`src/rtl/alu_unit.sv`:
```
// rtl/alu_unit.sv - BasicCPU datapath ALU with combinational result/status and registered flags
module alu_unit #(
    parameter int DATA_WIDTH = 8
) (
    input  logic                  clk,
    input  logic                  reset_n,
    input  logic [DATA_WIDTH-1:0] A,
    input  logic [DATA_WIDTH-1:0] B,
    input  logic [4:0]            opcode,
    output logic [DATA_WIDTH-1:0] C,
    output logic [3:0]            status,
    output logic [3:0]            flags
);

    // One extra bit above the datapath captures carry-out / borrow.
    localparam logic [DATA_WIDTH:0] ONE_EXT = {{DATA_WIDTH{1'b0}}, 1'b1};

    logic [DATA_WIDTH:0] a_ext;
    logic [DATA_WIDTH:0] b_ext;
    logic [DATA_WIDTH:0] r;

    assign a_ext = {1'b0, A};
    assign b_ext = {1'b0, B};

    // Opcode decode into the widened result; every opcode value is covered.
    always_comb begin
        r = '0;
        casez (opcode)
            5'b00000: r = a_ext;                    // LD
            5'b00001: r = a_ext + ONE_EXT;          // INC
            5'b00010: r = a_ext + b_ext;            // ADD
            5'b00011: r = a_ext + b_ext + ONE_EXT;  // ADC, fixed +1
            5'b00100: r = a_ext - b_ext - ONE_EXT;  // SBB
            5'b00101: r = a_ext - b_ext;            // SUB
            5'b00110: r = a_ext - ONE_EXT;          // DEC
            5'b00111: r = a_ext;                    // LD1
            5'b0100?: r = a_ext & b_ext;            // AND
            5'b0101?: r = a_ext | b_ext;            // OR
            5'b0110?: r = a_ext ^ b_ext;            // XOR
            5'b0111?: r = ~b_ext;                   // CMP: top bit becomes 1
            5'b10???: r = a_ext >> 1;               // RSH
            5'b11???: r = a_ext << 1;               // LSH: A msb lands in carry
            default:  r = '0;
        endcase
    end

    assign C      = r[DATA_WIDTH-1:0];
    assign status = {C[DATA_WIDTH-1], (C == '0), ^C, r[DATA_WIDTH]};

    // Flags snapshot of status for the control unit; reset wins over update.
    always_ff @(posedge clk) begin
        if (!reset_n) begin
            flags <= 4'b0000;
        end else begin
            flags <= status;
        end
    end

endmodule

```
`config.mk`:
```
export PLATFORM = asap7
export DESIGN_NAME = alu_unit
export DESIGN_NICKNAME = d
export VERILOG_FILES = /design/src/rtl/alu_unit.sv
export SDC_FILE = /design/constraint.sdc
export NUM_CORES = 1
export LEC_CHECK = 0
export ABC_AREA = 0
export CAP_MARGIN = 40
export CORE_MARGIN = 1
export CORE_UTILIZATION = 50
export CORNER = WC
export CTS_BUF_LIST = BUFx8_ASAP7_75t_R
export DETAILED_ROUTE_END_ITERATION = 10
export DONT_BUFFER_PORTS = 1
export HOLD_SLACK_MARGIN = 5.0
export PLACE_DENSITY = 0.66
export SLEW_MARGIN = 20
export SYNTH_ARGS = -nofsm -noshare
export SYNTH_HDL_FRONTEND = slang
export SYNTH_SLANG_ARGS = --single-unit
```
`constraint.sdc`:
```
# times in ps, capacitances in fF
create_clock -name clk -period 920 [get_ports clk]
set_input_delay 46 -clock clk [delete_from_list [all_inputs] [get_ports clk]]
set_output_delay 46 -clock clk [all_outputs]
set_load 2 [all_outputs]
```
==> impl_metrics.ini, run 1 <==
[synth]
synth.cell_area_um2 = 39.2
synthCells = 359
ys_seq_elements = 4
synth_comb_area_leader = compound AO/OA/AOI/OAI gates
syn_nets = 385
ys.warnings.count = 1
synth_most_common_cell = AO21x1
synth_ff_type = DFFHQNx1
synth_common_cells = AO21x1, INVx1, AND2x2
synth_top_area_share_pct = 8.60
syn_avg_cell_area_um2 = 0.109
synth_compound_area_share_pct = 34.1
yosys.area.top_type = XNOR2x2
async_reset_ff_share_pct = 0
ys_types = 42
ys_seq_area_share_pct = 2.98
synthSimpleGateAreaFrac_pct = 30.6
ys_top_cells_by_area = XNOR2x2, AO21x1, AO221x1
synth_xor_area_share_pct = 17.0
synthAdderAreaFrac_pct = 5.25

[drt]
drc_errors = 0
routed_via_density = 8.16
drt_iter0_drc = 87
wl_m3_um = 471
m4_wirelength_um = 141
ant_nets = 0
drt_pass1_iterations = 4
routed_wl_um = 958
routed-via-count = 3238
wl_per_cell_um = 2.41
wl_m2_um = 330

[power_and_ir_drop]
p_sw_share_pct = 37.8
power.total_mw = 0.0607
p_leak_nw = 397
combPwrFrac_pct = 74.6
p_seq_share_pct = 8.5
ir_drop_v = 0.00104
powerDensity_nw_per_um2 = 1550
p_sw_mw = 0.0229
p_clk_share_pct = 16.9
p_int_mw = 0.0374

[setup_path]
critical-path-top-delay-family = XOR/XNOR gates
cp_slowest_cell = FAx1
max_stage_delay_ps = 120
crit_path_start_kind = primary input
crit_chain = INVx1, AND2x2, FAx1, XNOR2x2, AND2x2, AO21x1, XNOR2x2, AOI211x1, XOR2x2, XNOR2x1, XNOR2x2, XNOR2x1, AO21x1, NAND2x1, XNOR2x1
cp_max_fo = 13
crit_buf_inv = 1
worst_setup_path_end_kind = primary output
crit_start = A[0]
cp.required_ps = 874
arrival_ps = 780
crit_type = primary input to primary output

[clock_network]
clk_pin_slew_ps = 13
cts_tree = done
cts_root_buf = BUFx8
clk_path_buf_depth = 2
htreeDepth = 1
cts_setup_buffers = 0
cts_resized = 0
ctsHoldBuffers = 1
cts_buffers = 3
cts_sinks = 4

[die]
ios = 39
die_area_um2 = 118
die_h_um = 10.9
fp.dieW_um = 10.9
core.rowCount = 32
start_util_pct = 51.5
core_area_um2 = 76.0

[grt]
grt_pass1_wl_mm = 1.52
grt-ovfl-total = 0
track_usage_pct = 9.65
grt_max_degree = 27
grt_pass1_vias = 2956

[timing]
timing.final.crit_share_pct = 89.8
min_period_ps = 826
timing.fmax_mhz = 1210
relSlewSlack_pct = 53.3
final.setup.tns_ps = 0
setup_viol = 0
drv_slew = 0
hold_viol = 0
tightest_slew_ps = 150
finalWorstSetupSlack_ps = 94.0
grt_setup_unrepaired = no

[layout]
nets = 361
n_antenna_cell = 0
drive_gt1_share_pct = 37.5
top_regs = flags: 4 flops
largest_register_ff_count = 4
top_register = flags
final_cell_area_um2 = 39.2
area_delta_synth_final_pct = 0.0756

[job]
drv_cap = 0

[min_path]
hold_path_class = primary input to flip-flop
hp-start = reset_n

[placed_design]
place_area_um2 = 38.6
port_buffers = 0
place_hpwl_um = 769
place.gp.congestion = 0.591
dp_slack_ps = 97.6

[status]
status = completed
==> stage by stage <==
stage               hold WS, ps  utilization [%]  cells
global route               20.1             51.6    397
CTS                        19.5             51.6    397
global placement           55.5             50.8    393
finish                     19.3             51.6    397
detailed placement         55.7             50.8    393
floorplan                  54.8                -    359
==> path summary, 6_finish.rpt <==
kind                         to  slack, ps  cells after the start
worst min-delay path   flags[1]         19                      2
worst max-delay path  status[1]         94                     15
==> routing by layer <==
metal  track usage [%]  vias up  part of all wire (%)
M1                   -     1233                     -
M2                21.5     1757                    34
M3                20.7      234                    49
M4                3.01       14                    15
M5                1.01        0                   1.5
M6                   0        0                     0
M7                   0        -                     0
==> power groups by stage <==
stage | Sequential (mW) | Clock [mW] | Combinational (mW)
2_1_floorplan | 0.00526 | 0 | 0.0462
3_3_place_gp | 0.00527 | 0 | 0.0448
3_5_place_dp | 0.00527 | 0 | 0.0452
4_1_cts | 0.00517 | 0.0103 | 0.0453
5_1_grt | 0.00521 | 0.0106 | 0.0473
6_report | 0.00517 | 0.0102 | 0.0453
==> area by class of cell <==
type	instances	area [um^2]
clock buffers	3	0.525
fillers	412	36.8
inverters	34	1.52
multi-input cells	291	34.1
flip-flops and latches	4	1.17
well taps	64	1.87
repair buffers	1	0.0729
==> cells by family (layout without fill, tap and decap cells) <==
group / Yosys count / in the layout
simple gates: 126 / 126
compound gates: 110 / 110
buf+inv: 64 / 38
xor+xnor: 41 / 41
fa+ha+maj: 14 / 14
flops: 4 / 4
==> cell usage in the layout, fill, tap and decap left out, drive strengths merged, types with 3 or more instances in the layout <==
cell / instances
AO21: 34
INV: 34
AND2: 27
XNOR2: 26
AND3: 20
AO221: 19
OR3: 19
XOR2: 15
OA21: 13
NAND2: 12
OR2: 12
NOR2: 12
MAJ: 11
AND4: 10
OA211: 10
AOI21: 8
AOI211: 7
NOR3: 5
OR4: 5
OAI21: 4
DFFHQN: 4
BUF: 4
AO31: 3
AO22: 3
AO32: 3
FA: 3
No activity file was read; power rests on OpenSTA's default activity.
==> inputs of run 2 (changes only) <==
CORE_UTILIZATION = 55   (was 50)
PLACE_DENSITY = 0.71   (was 0.66)
RECOVER_POWER = 100   (was unset)
==> impl_metrics.ini, run 2 (synthesis gave the netlist of run 1 again) <==
[timing]
setup_viol = 0
hold_viol = 0
final.setup.tns_ps = 0
whs_ps = 20.1
grt_setup_unrepaired = no
relSlewSlack_pct = 52.7
min_period_ps = 825
timing.fmax_mhz = 1210
timing.final.crit_share_pct = 89.7
drv_slew = 0
tightest_slew_ps = 151
finalWorstSetupSlack_ps = 95.0

[clock_network]
clk_path_buf_depth = 2
ctsHoldBuffers = 1
cts_tree = done
htreeDepth = 1
clk_pin_slew_ps = 13
cts_root_buf = BUFx8
cts_buffers = 3
cts_resized = 0
cts_sinks = 4
cts_setup_buffers = 0

[placed_design]
port_buffers = 0
place_area_um2 = 38.5
place_hpwl_um = 723
place.gp.congestion = 0.603
dp_slack_ps = 107

[setup_path]
worst_setup_path_end_kind = primary output
crit_chain = INVx1, AND2x2, FAx1, XNOR2x2, AND4x1, XNOR2x2, NAND2x1, OR4x1, OR3x1, OA211x2, AOI211x1, INVx1, OR2x2, AO21x1, NAND2x1, XNOR2x1
cp_slowest_cell = OR4x1
cp_max_fo = 13
cp.required_ps = 874
arrival_ps = 779
crit_path_start_kind = primary input
max_stage_delay_ps = 73
crit_type = primary input to primary output

[power_and_ir_drop]
p_leak_nw = 396
ir_drop_v = 0.000672
p_sw_share_pct = 37.5
p_clk_share_pct = 17.1
p_seq_share_pct = 8.6
p_sw_mw = 0.0227
combPwrFrac_pct = 74.3
powerDensity_nw_per_um2 = 1550
p_int_mw = 0.0374

[die]
ios = 39
die_area_um2 = 109
die_h_um = 10.4
core.rowCount = 30
core_area_um2 = 67.8
fp.dieW_um = 10.4
start_util_pct = 57.8

[layout]
top_register = flags
nFillCells = 382
nets = 361
final_util_pct = 57.6
final_cell_mix = INVx1, AO21x1, AND2x2
mostFrequentLayoutCell = INVx1
largest_register_ff_count = 4
n_antenna_cell = 0
top_regs = flags: 4 flops
final_cell_area_um2 = 39.1
drive_gt1_share_pct = 36.9
area_delta_synth_final_pct = -0.297

[drt]
routed_via_density = 8.29
wl_per_cell_um = 2.32
routed-via-count = 3257
drc_errors = 0
routed_wl_um = 911
drt_pass1_iterations = 4
drt_iter0_drc = 144
ant_nets = 0

[job]
drv_cap = 0

[grt]
grt_pass1_vias = 2888
grt_pass1_wl_mm = 1.43
grt-ovfl-total = 0
grt_max_degree = 27
track_usage_pct = 9.93

[min_path]
min_path_cells = 2
hold_path_class = primary input to flip-flop

[status]
status = completed
run 2: cell count changes in the layout (fill, tap and decap cells not counted):
cell / before / now
INVx1: 32 / 34
INVx2: 2 / 0
run 2: layout make-up:
class | instances | area [um^2] | area share, %
clock buffers | 3 | 0.525 | 1.34
inverters | 34 | 1.49 | 3.81
multi-input cells | 291 | 34.1 | 87.2
flip-flops and latches | 4 | 1.17 | 2.99
well taps | 60 | 1.75 | 4.48
repair buffers | 1 | 0.0729 | 0.187
run 2: worst max-delay path, delay by kind of cell:
kind,cells,cell delay [ps]
and+or+nand+nor,7,319
xor gates and xnor gates,3,146
AOI/OAI and AO/OA,3,127
buffers and inverters,2,70
adders and majority gates,1,68
run 2: power groups by stage:
stage | clock network (mW) | logic, mW | registers, mW
CTS | 0.0104 | 0.0449 | 0.00518
floorplan | 0 | 0.0462 | 0.00526
global route | 0.0107 | 0.0468 | 0.00523
finish | 0.0104 | 0.0450 | 0.00518
detailed placement | 0 | 0.0447 | 0.00528
global placement | 0 | 0.0445 | 0.00527
run 2: stage by stage:
| step | cells | power [mW] |
|---|---|---|
| floorplan | 359 | 0.0515 |
| global placement | 389 | 0.0498 |
| CTS | 393 | 0.0605 |
| finish | 393 | 0.0605 |
| detailed placement | 389 | 0.0500 |
| global route | 393 | 0.0627 |
run 2: final timing paths:
| path | startpoint | endpoint | slack [ps] |
|---|---|---|---|
| max | A[0] | status[1] | 95 |
| min | reset_n | flags[1] | 20 |
run 2: per-layer routing:
layer | up-vias | wire length, um | track usage, %
M7 | - | 0 | 0
M6 | 0 | 0 | 0
M5 | 0 | 24 | 1.88
M4 | 22 | 129 | 2.44
M3 | 247 | 424 | 19.8
M2 | 1757 | 334 | 23.7
M1 | 1231 | - | -
==> inputs of run 3 (changes only) <==
ABC_AREA = unset   (was 0)
REMOVE_ABC_BUFFERS = 1   (was unset)
==> impl_metrics.ini, run 3 (synthesis gave the netlist of run 1 again) <==
[power_and_ir_drop]
powerDensity_nw_per_um2 = 1550
ir_drop_v = 0.000497
power.total_mw = 0.0604
p_leak_nw = 396

[setup_path]
crit_type = primary input to primary output
crit_buf_inv = 2
max_stage_delay_ps = 73
critical-path-top-delay-family = simple AND/OR/NAND/NOR gates
cp_slowest_cell = OR4x1
cp.depth = 16
cp_max_fo = 13
crit_start = A[0]
crit_chain = INVx1, AND2x2, FAx1, XNOR2x2, AND4x1, XNOR2x2, NAND2x1, OR4x1, OR3x1, OA211x2, AOI211x1, INVx1, OR2x2, AO21x1, NAND2x1, XNOR2x1
endpoint = status[1]
worst_setup_path_end_kind = primary output
crit_path_start_kind = primary input
arrival_ps = 785
cp.required_ps = 874

[timing]
grt_setup_unrepaired = no
timing.final.crit_share_pct = 90.3
final.setup.tns_ps = 0
drv_slew = 0
relSlewSlack_pct = 55.8
timing.fmax_mhz = 1200
setup_viol = 0
hold_viol = 0
tightest_slew_ps = 141
min_period_ps = 831

[die]
die_area_um2 = 109
core.rowCount = 30
fp.dieW_um = 10.4
start_util_pct = 57.8
core_area_um2 = 67.8
ios = 39
die_h_um = 10.4

[drt]
wl_m2_um = 319
routed-via-count = 3251
drt_pass1_iterations = 4
ant_nets = 0
routed_via_density = 8.27
drc_errors = 0
wl_m3_um = 427
m4_wirelength_um = 119
wl_per_cell_um = 2.26
routed_wl_um = 889
drt_iter0_drc = 134

[min_path]
hold_path_class = primary input to flip-flop

[layout]
n_antenna_cell = 0
mostFrequentLayoutCell = INVx1
largest_register_ff_count = 4
drive_gt1_share_pct = 36.9
final_util_pct = 57.6
nets = 361
final_cell_mix = INVx1, AO21x1, AND2x2
top_register = flags
nFillCells = 385
area_delta_synth_final_pct = -0.297
top_regs = flags: 4 flops
final_cell_area_um2 = 39.1

[grt]
grt_pass1_vias = 2830
grt-ovfl-total = 0
track_usage_pct = 9.62
grt_pass1_wl_mm = 1.39
grt_max_degree = 27

[placed_design]
place_area_um2 = 38.5
place.gp.congestion = 0.585
place_hpwl_um = 713
port_buffers = 0

[clock_network]
clk_pin_slew_ps = 13
cts_buffers = 3
clk_path_buf_depth = 2
htreeDepth = 1
cts_resized = 0
cts_root_buf = BUFx8
cts_sinks = 4
cts_tree = done

[job]
drv_cap = 0

[status]
status = completed
==> run 3: cell counts in the layout (fill, tap and decap cells not counted) <==
No cell type changed its count.
==> run 3: how the worst min path moves through the flow <==
stage	from	end	depth (start not counted)
floorplan	reset_n	flags[2]	1
global placement	reset_n	flags[2]	1
detailed placement	reset_n	flags[2]	1
CTS	reset_n	flags[1]	2
global route	reset_n	flags[1]	2
finish	reset_n	flags[1]	2
==> run 3: final cells by class <==
type	count	area, um^2	area share (%)
sequential	4	1.17	2.99
multi-input combinational	291	34.1	87.2
clock buffer	3	0.525	1.34
tap	60	1.75	4.48
inverter	34	1.49	3.81
timing repair buffer	1	0.0729	0.187
==> run 3: power breakdown <==
part	internal (mW)	switching (mW)	total, mW
clock	0.00859	0.00182	0.0104
combinational	0.0238	0.0207	0.0448
sequential	0.00503	0.000143	0.00518
total	0.0374	0.0226	0.0604
==> run 3: timing repair <==
| action | in CTS | in global routing |
|---|---|---|
| endpoints found under the hold margin | 3 | 0 |
| hold buffers | 1 | 0 |
| setup endpoints to repair | 0 | 0 |
| setup buffers | 0 | 0 |
==> run 3: metal layers <==
metal,vias to the layer above,global-route usage (%),share of wire (%)
M7,-,0,0
M6,0,0,0
M5,0,1.73,2.5
M4,24,2.55,13
M3,244,19.6,48
M2,1749,22.5,36
M1,1234,-,-
==> run 3: stage by stage <==
step | hold slack [ps] | setup WS (ps) | instances
6_report | 19.1 | 89.2 | 393
5_1_grt | 19.1 | 59.7 | 393
4_1_cts | 18.3 | 97.2 | 393
3_5_place_dp | 55.2 | 99.3 | 389
3_3_place_gp | 55.2 | 118 | 389
2_1_floorplan | 54.8 | 141 | 329
